## config.mk

```make
export PLATFORM = ihp-sg13g2
export DESIGN_NAME = my_alu_ccr
export DESIGN_NICKNAME = d
export VERILOG_FILES = /design/src/rtl/my_alu_pkg.sv /design/src/rtl/my_alu_core.sv /design/src/rtl/my_alu_ccr.sv
export SDC_FILE = /design/constraint.sdc
export NUM_CORES = 1
export LEC_CHECK = 0
export BUFFER_PORTS_ARGS = -buffer_cell sg13g2_buf_4
export CORE_UTILIZATION = 55
export CTS_CLUSTER_DIAMETER = 80
export CTS_CLUSTER_SIZE = 8
export DETAILED_ROUTE_END_ITERATION = 10
export MAX_ROUTING_LAYER = Metal4
export PLACE_DENSITY = 0.84
export SYNTH_ARGS = -nofsm -noshare
export SYNTH_HDL_FRONTEND = slang
export SYNTH_SLANG_ARGS = --single-unit
```

## constraint.sdc

```tcl
create_clock -name clk -period 2.1 [get_ports clk]
set_input_delay 0.315 -clock clk [delete_from_list [all_inputs] [get_ports clk]]
set_output_delay 0.315 -clock clk [all_outputs]
set_load 0.02 [all_outputs]
```

## src/rtl/my_alu_pkg.sv

```systemverilog
// my_alu_pkg: opcodes, condition-code bit positions and masks
// shared by the my_alu_ccr datapath ALU and its core.
package my_alu_pkg;

  localparam logic [2:0] OP_AND  = 3'b000;
  localparam logic [2:0] OP_OR   = 3'b001;
  localparam logic [2:0] OP_XOR  = 3'b010;
  localparam logic [2:0] OP_NOTA = 3'b011;
  localparam logic [2:0] OP_ADD  = 3'b100;
  localparam logic [2:0] OP_SUB  = 3'b101;
  localparam logic [2:0] OP_ADC  = 3'b110;
  localparam logic [2:0] OP_SBC  = 3'b111;

  localparam int CCR_C = 3;
  localparam int CCR_V = 2;
  localparam int CCR_N = 1;
  localparam int CCR_Z = 0;

  localparam logic [3:0] CCR_C_M = 4'b1000;
  localparam logic [3:0] CCR_V_M = 4'b0100;
  localparam logic [3:0] CCR_N_M = 4'b0010;
  localparam logic [3:0] CCR_Z_M = 4'b0001;

  // Opcodes 100-111 produce and consume carry.
  function automatic logic is_arith(
    input logic [2:0] op
  );
    return op[2];
  endfunction

endpackage

```

## src/rtl/my_alu_core.sv

```systemverilog
// my_alu_core: combinational ALU, (op, A, B, carry-in, old C/V)
// to (result, next C, V, N, Z).
module my_alu_core
  import my_alu_pkg::*;
#(
  parameter int OP_SIZE = 4
) (
  input  logic [2:0]         op_i,
  input  logic [OP_SIZE-1:0] a_i,
  input  logic [OP_SIZE-1:0] b_i,
  input  logic               cin_i,
  input  logic               c_i,
  input  logic               v_i,
  output logic [OP_SIZE-1:0] r_o,
  output logic               c_o,
  output logic               v_o,
  output logic               n_o,
  output logic               z_o
);

  localparam int W   = OP_SIZE;
  localparam int MSB = OP_SIZE - 1;

  logic       cin_eff;
  logic [W:0] sum;
  logic [W:0] dif;

  // Carry/borrow only feeds ADC/SBC; bit W is carry or borrow.
  always_comb begin
    cin_eff = (op_i == OP_ADC || op_i == OP_SBC) ? cin_i : 1'b0;
    sum = {1'b0, a_i} + {1'b0, b_i}
        + {{W{1'b0}}, cin_eff};
    dif = {1'b0, a_i} - {1'b0, b_i}
        - {{W{1'b0}}, cin_eff};
  end

  // Result select and flag generation.
  always_comb begin
    r_o = '0;
    c_o = c_i;
    v_o = v_i;
    unique case (op_i)
      OP_AND:  r_o = a_i & b_i;
      OP_OR:   r_o = a_i | b_i;
      OP_XOR:  r_o = a_i ^ b_i;
      OP_NOTA: r_o = ~a_i;
      OP_ADD, OP_ADC: begin
        r_o = sum[W-1:0];
        c_o = sum[W];
        v_o = (a_i[MSB] == b_i[MSB])
           && (r_o[MSB] != a_i[MSB]);
      end
      OP_SUB, OP_SBC: begin
        r_o = dif[W-1:0];
        c_o = dif[W];
        v_o = (a_i[MSB] != b_i[MSB])
           && (r_o[MSB] != a_i[MSB]);
      end
    endcase
    n_o = r_o[MSB];
    z_o = (r_o == '0);
  end

endmodule

```

## src/rtl/my_alu_ccr.sv

```systemverilog
// my_alu_ccr: two-stage valid/ready ALU with persistent CVNZ
// condition codes and carry forwarding from stage 1.
module my_alu_ccr
  import my_alu_pkg::*;
#(
  parameter int OP_SIZE = 4
) (
  input  logic               clk,
  input  logic               rst,
  input  logic               in_valid,
  output logic               in_ready,
  input  logic [2:0]         op,
  input  logic [OP_SIZE-1:0] A,
  input  logic [OP_SIZE-1:0] B,
  input  logic               clr_ccr,
  output logic               out_valid,
  input  logic               out_ready,
  output logic [OP_SIZE-1:0] R,
  output logic [3:0]         CCR
);

  logic               s1_valid_q, s1_valid_d;
  logic [OP_SIZE-1:0] s1_r_q, s1_r_d;
  logic [3:0]         s1_f_q, s1_f_d;
  logic               s1_arith_q, s1_arith_d;
  logic               out_valid_q, out_valid_d;
  logic [OP_SIZE-1:0] r_q, r_d;
  logic [3:0]         ccr_q, ccr_d;

  logic               out_free;
  logic               in_fire;
  logic               commit;
  logic               cin;
  logic [OP_SIZE-1:0] core_r;
  logic               core_c, core_v, core_n, core_z;

  // Handshake and forwarded carry for the op being accepted.
  always_comb begin
    out_free = !out_valid_q || out_ready;
    in_ready = !rst && (!s1_valid_q || out_free);
    in_fire  = in_valid && in_ready;
    commit   = s1_valid_q && out_free;
    if (s1_valid_q && s1_arith_q)
      cin = s1_f_q[CCR_C];
    else
      cin = clr_ccr ? 1'b0 : ccr_q[CCR_C];
  end

  my_alu_core #(
    .OP_SIZE (OP_SIZE)
  ) u_core (
    .op_i  (op),
    .a_i   (A),
    .b_i   (B),
    .cin_i (cin),
    .c_i   (ccr_q[CCR_C]),
    .v_i   (ccr_q[CCR_V]),
    .r_o   (core_r),
    .c_o   (core_c),
    .v_o   (core_v),
    .n_o   (core_n),
    .z_o   (core_z)
  );

  // Next state: stage 1 capture, output commit, CCR update.
  // Logic ops take C/V from the CCR at commit so ordering holds.
  always_comb begin
    s1_valid_d  = s1_valid_q;
    s1_r_d      = s1_r_q;
    s1_f_d      = s1_f_q;
    s1_arith_d  = s1_arith_q;
    if (in_fire) begin
      s1_valid_d = 1'b1;
      s1_r_d     = core_r;
      s1_f_d     = {core_c, core_v, core_n, core_z};
      s1_arith_d = is_arith(op);
    end else if (commit) begin
      s1_valid_d = 1'b0;
    end

    out_valid_d = out_free ? s1_valid_q : out_valid_q;
    r_d         = commit ? s1_r_q : r_q;

    ccr_d = clr_ccr ? 4'b0000 : ccr_q;
    if (commit) begin
      ccr_d[CCR_N] = s1_f_q[CCR_N];
      ccr_d[CCR_Z] = s1_f_q[CCR_Z];
      if (s1_arith_q) begin
        ccr_d[CCR_C] = s1_f_q[CCR_C];
        ccr_d[CCR_V] = s1_f_q[CCR_V];
      end
    end
  end

  // Pipeline and CCR registers, cleared immediately on reset.
  always_ff @(posedge clk or posedge rst) begin
    if (rst) begin
      s1_valid_q  <= 1'b0;
      s1_r_q      <= '0;
      s1_f_q      <= '0;
      s1_arith_q  <= 1'b0;
      out_valid_q <= 1'b0;
      r_q         <= '0;
      ccr_q       <= '0;
    end else begin
      s1_valid_q  <= s1_valid_d;
      s1_r_q      <= s1_r_d;
      s1_f_q      <= s1_f_d;
      s1_arith_q  <= s1_arith_d;
      out_valid_q <= out_valid_d;
      r_q         <= r_d;
      ccr_q       <= ccr_d;
    end
  end

  assign out_valid = out_valid_q;
  assign R         = r_q;
  assign CCR       = ccr_q;

endmodule

```

After elaboration in Yosys (flattened, before gate mapping)
Index checks and enable logic that the tools add are counted.
{ "op_classes": {"reduce_logical": 18, "bitwise": 4, "n_mux": 11, "eq_ne": 11, "addsub": 4} }
{ "op_table": {"columns": ["op", "count"], "rows": [
  ["4-bit one-hot mux with 6 select lines", 1],
  ["3-bit == test (second input constant)", 4],
  ["4-bit 2-to-1 mux", 2],
  ["3-bit by 2-bit == test with 1-bit output (second input constant)", 2],
  ["1-bit logical AND", 6],
  ["4-bit by 4-bit adder with 5-bit output", 1],
  ["5-bit by 1-bit adder with 5-bit output", 1],
  ["1-bit 2-to-1 mux", 5],
  ["4-bit by 4-bit subtractor with 5-bit output", 1],
  ["5-bit by 1-bit subtractor with 5-bit output", 1],
  ["4-bit AND", 1],
  ["4-bit logical NOT", 1],
  ["4-bit inverter", 1],
  ["4-bit bitwise OR", 1],
  ["1-bit one-hot mux with 2 select lines", 2],
  ["2-bit nonzero test", 2],
  ["2-bit OR reduction", 2],
  ["4-bit bitwise XOR", 1],
  ["3-bit by 1-bit == test with 1-bit output (second input constant)", 1],
  ["1-bit logical NOT", 3],
  ["3-bit logical NOT", 1],
  ["1-bit logical OR", 3],
  ["1-bit inequality test", 3],
  ["2-bit 2-to-1 mux", 1],
  ["1-bit == test", 1]
]} }
{ "totals": {"regBits": 19, "word_cells": 56} }

Depth between registers and ports, before layout
Gate-level depths: netlist of the first run.
{ "logic_depth": {"ltp_word": 7, "ltp_mapped": 9, "mapped_depth_nobuf": 8} }

Modules after synthesis
Synthesis of the first run repeated with hierarchy kept, for this count alone.
{ "unflattened": {"hier_cells": 184, "hier_area_um2": 2746.9} }
{ "by_module_without_submodules": {"columns": ["module", "cells_per_inst", "area_per_inst_um2", "instances"], "rows": [
  ["my_alu_ccr", 53, 1420.7, 1],
  ["my_alu_core", 131, 1326.3, 1]
]} }

Worst setup path after synthesis of the first run
OpenSTA, ideal clock, no wires.
{ "synth_timing": {"path_type": "input-to-reg", "startpoint": "input port op[1]", "endpoint": "register s1_f_q[0]", "n_path_buf": 1, "slack_ns": 0.658, "arrival_time_ns": 1.324, "path_stages": 9, "t_required_ns": 1.982, "cell_sequence": "buf_8 -> and2_2 -> nand2_2 -> o21ai_1 -> o21ai_1 -> a221oi_1 -> xnor2_1 -> a221oi_1 -> a21o_1"} }
{ "synth_between": {"elab_chain_len": 6, "elab_cells_between_ends": 16, "cone_classes": "add/sub (2); eq/ne (7); mux (2); reduce/logical (5)"} }
{ "synth_lines": {"columns": ["item", "line", "source"], "rows": [
  ["start: declaration", "my_alu_ccr.sv:12", "input logic [2:0] op,"],
  ["3-bit == test", "my_alu_core.sv:30, my_alu_core.sv:42", null],
  ["1-bit logical OR", "my_alu_core.sv:30", "cin_eff = (op_i == OP_ADC || op_i == OP_SBC) ? cin_i : 1'b0;"],
  ["1-bit 2-to-1 mux", "my_alu_core.sv:30", null],
  ["5-bit by 1-bit subtractor with 5-bit output or 5-bit by 1-bit adder with 5-bit output (tied branches)", "my_alu_core.sv:34, my_alu_core.sv:32", null],
  ["4-bit one-hot mux with 6 select lines (*)", "my_alu_core.sv:42", "unique case (op_i)"],
  ["4-bit logical NOT (*)", "my_alu_core.sv:61", "z_o = (r_o == '0);"],
  ["end signal: assignment", "my_alu_ccr.sv:100", "s1_f_q <= '0;"],
  ["end signal: assignment", "my_alu_ccr.sv:108", "s1_f_q <= s1_f_d;"],
  ["end: declaration", "my_alu_ccr.sv:24", "logic [3:0] s1_f_q, s1_f_d;"]
]} }
Mark *: on every way between the ends. The rest lies on a longest branch, timed or not.
A chain may end at the register's enable or synchronous reset.

Final worst setup path of the first run
Same ends and word-level chain as after synthesis.

==> results.md, run 1 <==
* Crit path capture type: flop
* FP Rows at 17
* Sequential share of the synthesized area at 0.3582
* Slowest CP cell: a221oi_1
* PwrDens at ~320 nW/um^2
* Final core utilization at 0.6671
* #FFs+latches synth at 18
* Most common library cells after synthesis: dfrbpq_1, nand2_1, a21oi_1
* Wirelength per Cell at about 22 microns
* Worst-path fanout max at 5
* Area of the multi-input gates at between 1000 and 1500 sq um
* Fmax at ~0.64 GHz
* Worst setup path class: in2reg
* Worst slew pin tran at 0.3153 ns
* Core Area at 4257 sq um
* Delay of the slowest cell on the worst path at about 0.29 ns
* Gr usage total at 0.09232
* Worst-skew pair later-pin latency at 0.19 ns
* Max-fanout violation count at 0
* CP required at approximately 2.2 ns
* Metal4 routed WL at between 200 and 300 microns
* Max_cap viols at 0
* RSZ-0062 raised after global routing: no
* Synth warn at 1
* Synth area leaders: dfrbpq_1, mux2_1, a21oi_1
* Antenna Violating Nets Remaining at 0
* Family with the most delay on the worst path: compound AO/OA/AOI/OAI gates
* Starting Density at 0.5784
* Maximum vdd ir drop at 1588 uV
* Area growth syn-to-layout at 15.33%
* Total CTS buffers at 5
* Final setup TNS at 0 ns
* Share of layout cells above drive strength 1 at 0.1739
* Vias in the first global route at 1352
* First-pass GRT wire length at ~7800 microns
* Area after DPL at 2783 sq um
* Synthesized cell area at ~2500 sq um
* Sink Count at 18
* CP Data Arrival Time at 1.63 ns
* DR iter-0 viols at 90
* Top cell type's share of synthesized area at 0.3582
* Skew final at around 0.0036 ns
* Postcts setup bufs at 0
* Ys flop type: dfrbpq_1
* Top routing layer used: Metal4
* Crit-path cells: buf_4, buf_1, and2_2, nand2_2, o21ai_1, o21ai_1, a221oi_1, xnor2_1, a221oi_1, a21o_1
* TritonCTS clock tree: done
* Metal2 WL at 2358 microns
* Fin area at 2840 sq um
* Cts hold-fix bufs at 0
* Mapped Nets at around 190
* Synth Area per Inst at 13.99 sq um
* Reg clk slew, reported paths at ~0.05 ns
* Drt pass-1 iters at 4
* Internal power at roughly 0.7 mW
* Chip Width at 101.9 microns
* DR WL Metal3 at 1956 microns
* Pin count of the biggest net entering global routing at 9
* Final period util at 0.7420
* CP startpoint kind: input port
* Net Sw Power at between 0.2 and 0.25 mW
* Die outline height at approximately 100 microns
* Nets at ~220
* Reg-to-reg startpoint: s1_valid_q
* Area leader, netlist: dfrbpq_1
* Register area at between 800 and 900 sq um
* Clock power frac at 0.136
* I/O pins at 26
* Sw Ratio at 0.2298
* Vias/cell at around 6.3
* Library cells used by synthesis at 31
* Initial antenna violation count at 0
* Final Critical Period at between 1.5 and 2 ns
* Total Wirelength at ~4600 microns
* Combinational power share at 0.246
* Fin Hold WS at 0.2929 ns
* CP bufs+invs at 2
* IO Port Bufs at 25
* HPWL Detailed at approximately 3700 microns
* Max Buffers Root-to-Sink at 2
* Overflow after GRT at 0
* DRC Markers at 0
* Final Slew Violations at 0
* Die ar. at roughly 10000 sq um
* Final count of hold timing violations at 0
* Critical path origin: op[1]
* Setup violators final at 0
* Fillers at around 210
* Slew headroom at 0.8743
* Detailed-route via count at 1312
* Power, Total at approximately 0.9 mW
* H-tree levels at 2
* ANT cells at 0
* TAP cells at 0
* Hold Startpoint: R[0]
* Static Leak at about 110 nW
* Seq pwr share at 0.617
* Worst Hold Class: reg2reg
* CTS root buffer: buf_2
* Status: finished, final reports clean
* CTS resizes at 0
* Post-Synthesis Cells at around 180
* Gpl congestion at between 0.6 and 0.7
-- stage by stage --
step	std cells	setup WS [ns]
finish	207	0.5418
CTS	207	0.5725
global route	207	0.3865
global placement	200	0.4383
floorplan	176	0.6581
detailed placement	200	0.3755
-- worst reg2reg max path, stage by stage, from the launching register on --
cell,delay (ns)
dfrbpq_1,0.26
and3_2,0.18
a21oi_2,0.05
nor3_2,0.11
o21ai_1,0.08
a221oi_1,0.29
xnor2_1,0.13
a221oi_1,0.20
a21o_1,0.15
-- per-layer routing --
metal / vias to the layer above / GRT usage
Metal1: 684 / -
Metal4: 0 / 0.001401
Metal2: 577 / 0.1835
Metal5: - / -
Metal3: 51 / 0.09215
-- power groups by stage --
stage | logic (mW) | clock network, mW | registers, mW
detailed placement | 0.223 | 0 | 0.569
floorplan | 0.123 | 0 | 0.580
finish | 0.224 | 0.124 | 0.561
global route | 0.247 | 0.143 | 0.565
CTS | 0.224 | 0.129 | 0.562
global placement | 0.216 | 0 | 0.567
-- worst paths after layout --
kind / slack (ns) / end / cells after the start
setup / recovery: 0.54 / s1_f_q[0] / 10
hold / removal: 0.29 / R[0] / 2
setup reg to reg: 0.55 / s1_f_q[0] / 8
hold reg to reg: 0.29 / R[0] / 2
max in group asynchronous: 1.16 / CCR[1] / 4
min in group asynchronous: 0.45 / s1_valid_q / 2
-- area by class of cell --
type / count / area share
clock buffer: 5 / 0.01597
inverter: 15 / 0.02875
sequential: 18 / 0.3105
multi-input combinational: 133 / 0.4901
clock inverter: 2 / 0.003834
timing repair buffer: 34 / 0.1508
-- cells in the final DEF (no fill, tap or decap), drive strengths merged, types with 2 or more instances in the layout --
cell type and n:
buf 39, nand2 19, dfrbpq 18, a21oi 18
inv 17, o21ai 15, nor2 13, mux2 11
a21o 8, and2 8, a221oi 6, a22oi 5
nor3 5, nand2b 4, xnor2 4, or2 4
nor2b 4, xor2 2, nand4 2, and3 2
-- sequential cells by signal (all words and copies together) (netlist names) --
register    cells
CCR             4
R               4
out_valid       1
s1_arith_q      1
s1_f_q          4
s1_r_q          3
s1_valid_q      1
-- cell families after synthesis --
logic type | synth area share
multiplexers | 0.08107
buffers and inverters | 0.07665
XOR/XNOR | 0.03537
AO/OA/AOI/OAI | 0.2225
flip-flops | 0.3582
AND/OR/NAND/NOR | 0.2263
Power figures use the tool's default switching activity.
==> run 2, diff against run 1 <==
--- a/config.mk
+++ b/config.mk
@@ -6,12 +6,12 @@
 export NUM_CORES = 1
 export LEC_CHECK = 0
 export BUFFER_PORTS_ARGS = -buffer_cell sg13g2_buf_4
-export CORE_UTILIZATION = 55
+export CORE_UTILIZATION = 51
 export CTS_CLUSTER_DIAMETER = 80
 export CTS_CLUSTER_SIZE = 8
 export DETAILED_ROUTE_END_ITERATION = 10
 export MAX_ROUTING_LAYER = Metal4
-export PLACE_DENSITY = 0.84
+export PLACE_DENSITY = 0.82
 export SYNTH_ARGS = -nofsm -noshare
 export SYNTH_HDL_FRONTEND = slang
 export SYNTH_SLANG_ARGS = --single-unit
==> constraint.sdc (replaced) <==
create_clock -name clk -period 1.3 [get_ports clk]
set_input_delay 0.195 -clock clk [delete_from_list [all_inputs] [get_ports clk]]
set_output_delay 0.195 -clock clk [all_outputs]
set_load 0.02 [all_outputs]
==> run 2 against run 1 <==
Net effect:
- utilization grew 0.42 points
- combinational power increased by 84%
- the flow now finishes with violations (setup timing)
- sequential power rose by 61%
- power up 68%
- design area is 11% higher
- die area increased by 5.1%
- global-route usage grew 0.79 points
- clock power rose by 68%
- critical path type is now reg2reg
- final cell count up 18%
==> results.md, run 2 (synthesis results as in run 1) <==
* Combinational power share at 0.270 (was 0.246)
* Reg clk slew, reported paths at 0.06 ns (was 0.05 ns)
* Skew final at 0.005631 ns (was 0.003618 ns)
* CP required at 1.38 ns (was 2.18 ns)
* Final setup margin at -0.1075 ns (was 0.5418 ns)
* Max_cap viols at 0 (unchanged)
* HPWL Detailed at 4414 microns (was 3729 microns)
* Worst reg2reg path depth at 9 (was 8)
* Fin area at 3157 sq um (was 2840 sq um)
* Fmax at approximately 0.7 GHz
* Seq pwr share at 0.593 (was 0.617)
* First-pass GRT wire length at 8740 microns (was 7790 microns)
* Total Wirelength at 5278 microns (was 4579 microns)
* CTS root buffer: buf_2 (unchanged)
* Drt pass-1 iters at 4 (unchanged)
* Area after DPL at 3043 sq um (was 2783 sq um)
* Internal power at 1.172 mW (was 0.7001 mW)
* Detailed-route via count at 1437 (was 1312)
* Worst R2R Setup Slack at -0.11 ns (was 0.55 ns)
* Worst-skew pair later-pin latency at 0.19 ns (about the same)
* Max Buffers Root-to-Sink at 2 (unchanged)
* Core Area at 4703 sq um (was 4257 sq um)
* Power, Total at 1.524 mW (was 0.9091 mW)
* Share of layout cells above drive strength 1 at 0.1967 (was 0.1739)
* Starting Density at 0.5235 (was 0.5784)
* Worst Hold Class: in2reg (was reg2reg)
* Net Sw Power at 0.3523 mW (was 0.2090 mW)
* Status: finished with violations (was finished, final reports clean)
* I/O pins at 26 (unchanged)
* Worst slew pin tran at 0.2146 ns (was 0.3153 ns)
* Final period util at 1.083
* Worst reg2reg endpoint: s1_f_q[0] (unchanged)
* Nets at 259 (was 223)
* Vias in the first global route at 1460 (was 1352)
* DRC Markers at 0 (unchanged)
* Final Slew Violations at 0 (unchanged)
* RSZ-0062 raised after global routing: yes (was no)
* Reg-to-reg startpoint: s1_arith_q (was s1_valid_q)
* Pin count of the biggest net entering global routing at 9 (unchanged)
* Static Leak at 111.8 nW (was 106.5 nW)
* Area growth syn-to-layout at 28.22% (was 15.33%)
* Sink of the worst hold path: out_valid (was R[0])
* Failing checks: setup timing
* TAP cells at 0 (unchanged)
* Die ar. at 10920 sq um (was 10380 sq um)
* Max-fanout violation count at 0 (unchanged)
* Total CTS buffers at 5 (unchanged)
* Worst setup path class: reg2reg (was in2reg)
* FP Rows at 18 (was 17)
* Commonest non-fill, non-tap cell in the layout: buf_1 (was buf_4)
* Overflow after GRT at 0 (unchanged)
* DR iter-0 viols at 135 (was 90)
* ANT cells at 0 (unchanged)
* Chip Width at 104.5 microns (was 101.9 microns)
* Gr usage total at 0.1002 (was 0.09232)
* CP startpoint kind: flop (was input port)
* Wirelength per Cell at 21.63 microns (was 22.12 microns)
* Final Critical Period at between 1 and 1.5 ns
* IO Port Bufs at 25 (unchanged)
* Worst Hold Depth at 3 (was 2)
* CP Data Arrival Time at 1.48 ns (was 1.63 ns)
* Crit path capture type: flop (unchanged)
* Slew headroom at 0.9144 (was 0.8743)
* Hold Startpoint: out_ready (was R[0])
* Initial antenna violation count at 0 (unchanged)
* Die outline height at 104.5 microns (was 101.9 microns)
* TritonCTS clock tree: done (unchanged)
* Worst-path fanout max at 3 (was 5)
* Most frequent cells in the layout: buf_1, buf_4, dfrbpq_1, inv_1, nand2_1 (was buf_4, dfrbpq_1, nand2_1)
* Gpl congestion at 0.6150 (was 0.6471)
* Clock power frac at 0.136 (about the same)
* Final count of hold timing violations at 0 (unchanged)
* Maximum vdd ir drop at 1999 uV (was 1588 uV)
* Sw Ratio at 0.2311 (was 0.2298)
* Antenna Violating Nets Remaining at 0 (unchanged)
* PwrDens at 482.9 nW/um^2 (was 320.2 nW/um^2)
* Setup violators final at 5 (was 0)
* Sink Count at 18 (unchanged)
* Vias/cell at 5.889 (was 6.338)
* Fillers at 268 (was 212)
* H-tree levels at 2 (unchanged)
==> run 2: worst max path at each step <==
stage	slack, ns	start	cells past startpoint	end
floorplan	-0.02	op[1]	9	s1_f_q[2]
CTS	-0.09	CCR[3]	10	s1_f_q[2]
finish	-0.11	s1_arith_q	9	s1_f_q[0]
global route	-0.25	CCR[3]	10	s1_f_q[2]
detailed placement	-0.15	clr_ccr	11	s1_f_q[2]
global placement	-0.07	clr_ccr	10	s1_f_q[0]
==> run 2: power by group through the flow <==
stage	sequential [mW]	combinational, mW	clock [mW]
after global routing	0.913	0.454	0.241
after floorplan	0.937	0.204	0
after global placement	0.914	0.386	0
after detailed placement	0.918	0.401	0
after CTS	0.906	0.406	0.217
final	0.905	0.412	0.208
==> run 2: critical path, stage by stage, from the launching register on <==
cell and delay (ns):
dfrbpq_1 0.22, and3_2 0.16, a21oi_2 0.05, nor3_2 0.09, o21ai_1 0.08, a221oi_1 0.14
buf_2 0.14, xnor2_1 0.08, a221oi_1 0.19, a21o_1 0.15
==> run 2: what timing repair did <==
action | 4_1_cts | 5_1_grt
hold buffers | 0 | 0
pin swaps | 9 | 8
setup endpoints to repair | 5 | 6
resized for setup | 4 | 6
setup buffers | 2 | 1
==> run 2: area by class of cell <==
cell class              instances  area, sq um  area share
flip-flops and latches         18        883.6      0.2799
repair buffers                 70        713.1      0.2259
multi-input cells             133         1415      0.4483
inverters                      15        81.65     0.02586
clock inverters                 2        10.89    0.003448
clock buffers                   6        52.62     0.01667
==> run 2: per-layer routing <==
metal	GRT usage	wire, microns	vias up
Metal5	-	0	-
Metal4	0.004964	454	0
Metal3	0.09561	2023	61
Metal2	0.2017	2800	618
Metal1	-	-	758
==> run 2: per-stage QoR <==
step                TNS (ns)  hold slack (ns)  instances  worst slack, ns    util
detailed placement   -0.5271           0.2824        235          -0.1451  0.6470
floorplan           -0.03297           0.2623        176         -0.01842       -
CTS                  -0.2914           0.2591        244         -0.09244  0.6644
global route          -1.042           0.2457        244          -0.2485  0.6713
finish               -0.3250           0.2654        244          -0.1075  0.6713
global placement     -0.1414           0.2759        235         -0.07048  0.6470
==> run 3, diff against run 2 <==
--- a/config.mk
+++ b/config.mk
@@ -12,6 +12,7 @@
 export DETAILED_ROUTE_END_ITERATION = 10
 export MAX_ROUTING_LAYER = Metal4
 export PLACE_DENSITY = 0.82
+export SKIP_CTS_REPAIR_TIMING = 1
 export SYNTH_ARGS = -nofsm -noshare
 export SYNTH_HDL_FRONTEND = slang
 export SYNTH_SLANG_ARGS = --single-unit
==> run 3 against run 2 <==
Net effect:
- the run still ends with setup timing unresolved
- final cell count stayed put
- routed wire length is 0.40% higher
- first-iteration DRC count is 5.2% higher
- utilization is 0.077 points lower
- non-clock buffer count stayed put
- combinational power hardly changed
- global-route usage is 0.054 points lower
- clock skew is 0.0017 ns higher
- clock-buffer cell count stayed put
- largest power group unchanged
- sequential cell count stayed put
==> results.md, run 3 (synthesis results as in run 1) <==
* Status: finished with violations (unchanged)
* Failing checks: setup timing (unchanged)
* Dpl cells at 235 (unchanged)
* Setup violators final at 5 (unchanged)
* PwrDens at 484.6 nW/um^2 (was 482.9 nW/um^2)
* Final setup margin at -0.1105 ns (was -0.1075 ns)
* Skew final at 0.007364 ns (was 0.005631 ns)
* FP Rows at 18 (unchanged)
* Most used cell, CP: o21ai_1 (was a221oi_1)
* Fmax at 0.7090 GHz (was 0.7105 GHz)
* Vias in the first global route at 1459 (was 1460)
* Chip Width at 104.5 microns (unchanged)
* Worst slew pin tran at 0.2152 ns (was 0.2146 ns)
* Fillers at 267 (was 268)
* Most frequent cells in the layout: buf_1, buf_4, nand2_1 (was buf_1, buf_4, dfrbpq_1, inv_1, nand2_1)
* Gpl congestion at 0.6150 (unchanged)
* Worst R2R Setup Slack at -0.11 ns (about the same)
* Worst setup path class: reg2reg (unchanged)
* Vias/cell at 5.934 (was 5.889)
* Final count of hold timing violations at 0 (unchanged)
* Final period util at 1.085 (was 1.083)
* H-tree levels at 2 (unchanged)
* Wirelength per Cell at 21.72 microns (was 21.63 microns)
* Reg clk slew, reported paths at 0.06 ns (about the same)
* Overflow after GRT at 0 (unchanged)
* Total CTS buffers at 5 (unchanged)
* TritonCTS clock tree: done (unchanged)
* RSZ-0062 raised after global routing: yes (unchanged)
* CP Data Arrival Time at 1.47 ns (was 1.48 ns)
* Max Buffers Root-to-Sink at 2 (unchanged)
* ANT cells at 0 (unchanged)
* Area growth syn-to-layout at 28.08% (was 28.22%)
* HPWL Detailed at 4414 microns (unchanged)
* CTS root buffer: buf_2 (unchanged)
* Starting Density at 0.5235 (unchanged)
* Sink Count at 18 (unchanged)
* Detailed-route via count at 1448 (was 1437)
* Final Instance Count excl. Fillers at 244 (unchanged)
* Antenna Violating Nets Remaining at 0 (unchanged)
* DRC Markers at 0 (unchanged)
* CP bufs+invs at 2 (was 1)
* Family with the most delay on the worst path: compound AO/OA/AOI/OAI gates (unchanged)
* Pin count of the biggest net entering global routing at 9 (unchanged)
* IO Port Bufs at 25 (unchanged)
* GR Util Metal2 at 0.1999 (was 0.2017)
* Worst reg2reg endpoint: s1_f_q[2] (was s1_f_q[0])
* Final setup TNS at -0.3579 ns (was -0.3250 ns)
* Max_cap viols at 0 (unchanged)
* Total Wirelength at 5299 microns (was 5278 microns)
* Slew headroom at 0.9142 (was 0.9144)
* Reg-to-reg startpoint: CCR[3] (was s1_arith_q)
* Static Leak at 112.1 nW (was 111.8 nW)
* Gr usage total at 0.09969 (was 0.1002)
* Max-fanout violation count at 0 (unchanged)
* Sink of the worst hold path: out_valid (unchanged)
* Crit-path cells: nor2b_2, a21oi_2, buf_2, o21ai_1, o21ai_1, a21oi_2, buf_2, mux2_1, mux2_1, o21ai_1 (was and3_2, a21oi_2, nor3_2, o21ai_1, a221oi_1, buf_2, xnor2_1, a221oi_1, a21o_1)
* Crit path capture type: flop (unchanged)
* GR Util Metal4 at 0.004964 (unchanged)
* Global route hottest layer: Metal2 (unchanged)
* Metal3 Resource Use GR at 0.09561 (unchanged)
* TAP cells at 0 (unchanged)
* Worst Hold Class: in2reg (unchanged)
* Slowest CP cell: dfrbpq_1 (unchanged)
* Nets at 259 (unchanged)
* Maximum vdd ir drop at 1991 uV (was 1999 uV)
* Die ar. at 10920 sq um (unchanged)
* Core Area at 4703 sq um (unchanged)
* Final Critical Period at 1.410 ns (was 1.408 ns)
* CP required at 1.36 ns (was 1.38 ns)
* Commonest non-fill, non-tap cell in the layout: buf_1 (unchanged)
* Worst-skew pair later-pin latency at 0.19 ns (about the same)
* DR iter-0 viols at 142 (was 135)
* Fin Hold WS at 0.2619 ns (was 0.2654 ns)
* Initial antenna violation count at 0 (unchanged)
* Worst Hold Depth at 3 (unchanged)
* Final Slew Violations at 0 (unchanged)
* Hold Startpoint: out_ready (unchanged)
* Worst-path fanout max at 3 (unchanged)
* Worst reg2reg path depth at 10 (was 9)
* Drt pass-1 iters at 4 (unchanged)
* First-pass GRT wire length at 8719 microns (was 8740 microns)
* I/O pins at 26 (unchanged)
* Delay of the slowest cell on the worst path at 0.19 ns (was 0.22 ns)
* Share of layout cells above drive strength 1 at 0.1926 (was 0.1967)
* CP startpoint kind: flop (unchanged)
* Die outline height at 104.5 microns (unchanged)
## run 3: routing by layer
metal	wire length, microns	vias up
Metal2	2919	629
Metal5	0	-
Metal3	2030	64
Metal1	-	755
Metal4	349	0
## run 3: how the worst max path moves through the flow
stage	from	slack, ns	to	cells after the start
CTS	CCR[3]	-0.14	s1_f_q[2]	10
finish	CCR[3]	-0.11	s1_f_q[2]	10
detailed placement	clr_ccr	-0.15	s1_f_q[2]	11
floorplan	op[1]	-0.02	s1_f_q[2]	9
global placement	clr_ccr	-0.07	s1_f_q[0]	10
global route	CCR[3]	-0.25	s1_f_q[2]	10
## run 3: layout make-up
class	count	area (sq um)	share of cell area
timing repair buffer	70	713.1	0.2261
clock buffer	6	52.62	0.01669
multi-input combinational	133	1412	0.4476
inverter	15	81.65	0.02589
clock inverter	2	10.89	0.003452
sequential	18	883.6	0.2802
## run 3: power breakdown
part / internal, mW / total, mW / switching [mW]
logic: 0.211 / 0.413 / 0.202
clock network: 0.0895 / 0.211 / 0.122
registers: 0.871 / 0.904 / 0.0324
## run 3: stage by stage
step | power (mW) | setup slack, ns | util | cell area (sq um)
final | 1.528 | -0.1105 | 0.6705 | 3153
after global routing | 1.607 | -0.2547 | 0.6705 | 3153
after CTS | 1.526 | -0.1434 | 0.6605 | 3106
after detailed placement | 1.319 | -0.1451 | 0.6470 | 3043
after global placement | 1.300 | -0.07048 | 0.6470 | 3043
after floorplan | 1.141 | -0.01842 | - | 2508
## run 3: tightest hold or removal path, cell delays in order
cell	delay, ns
buf_4	0.06
nand2b_1	0.10
nand2b_1	0.06
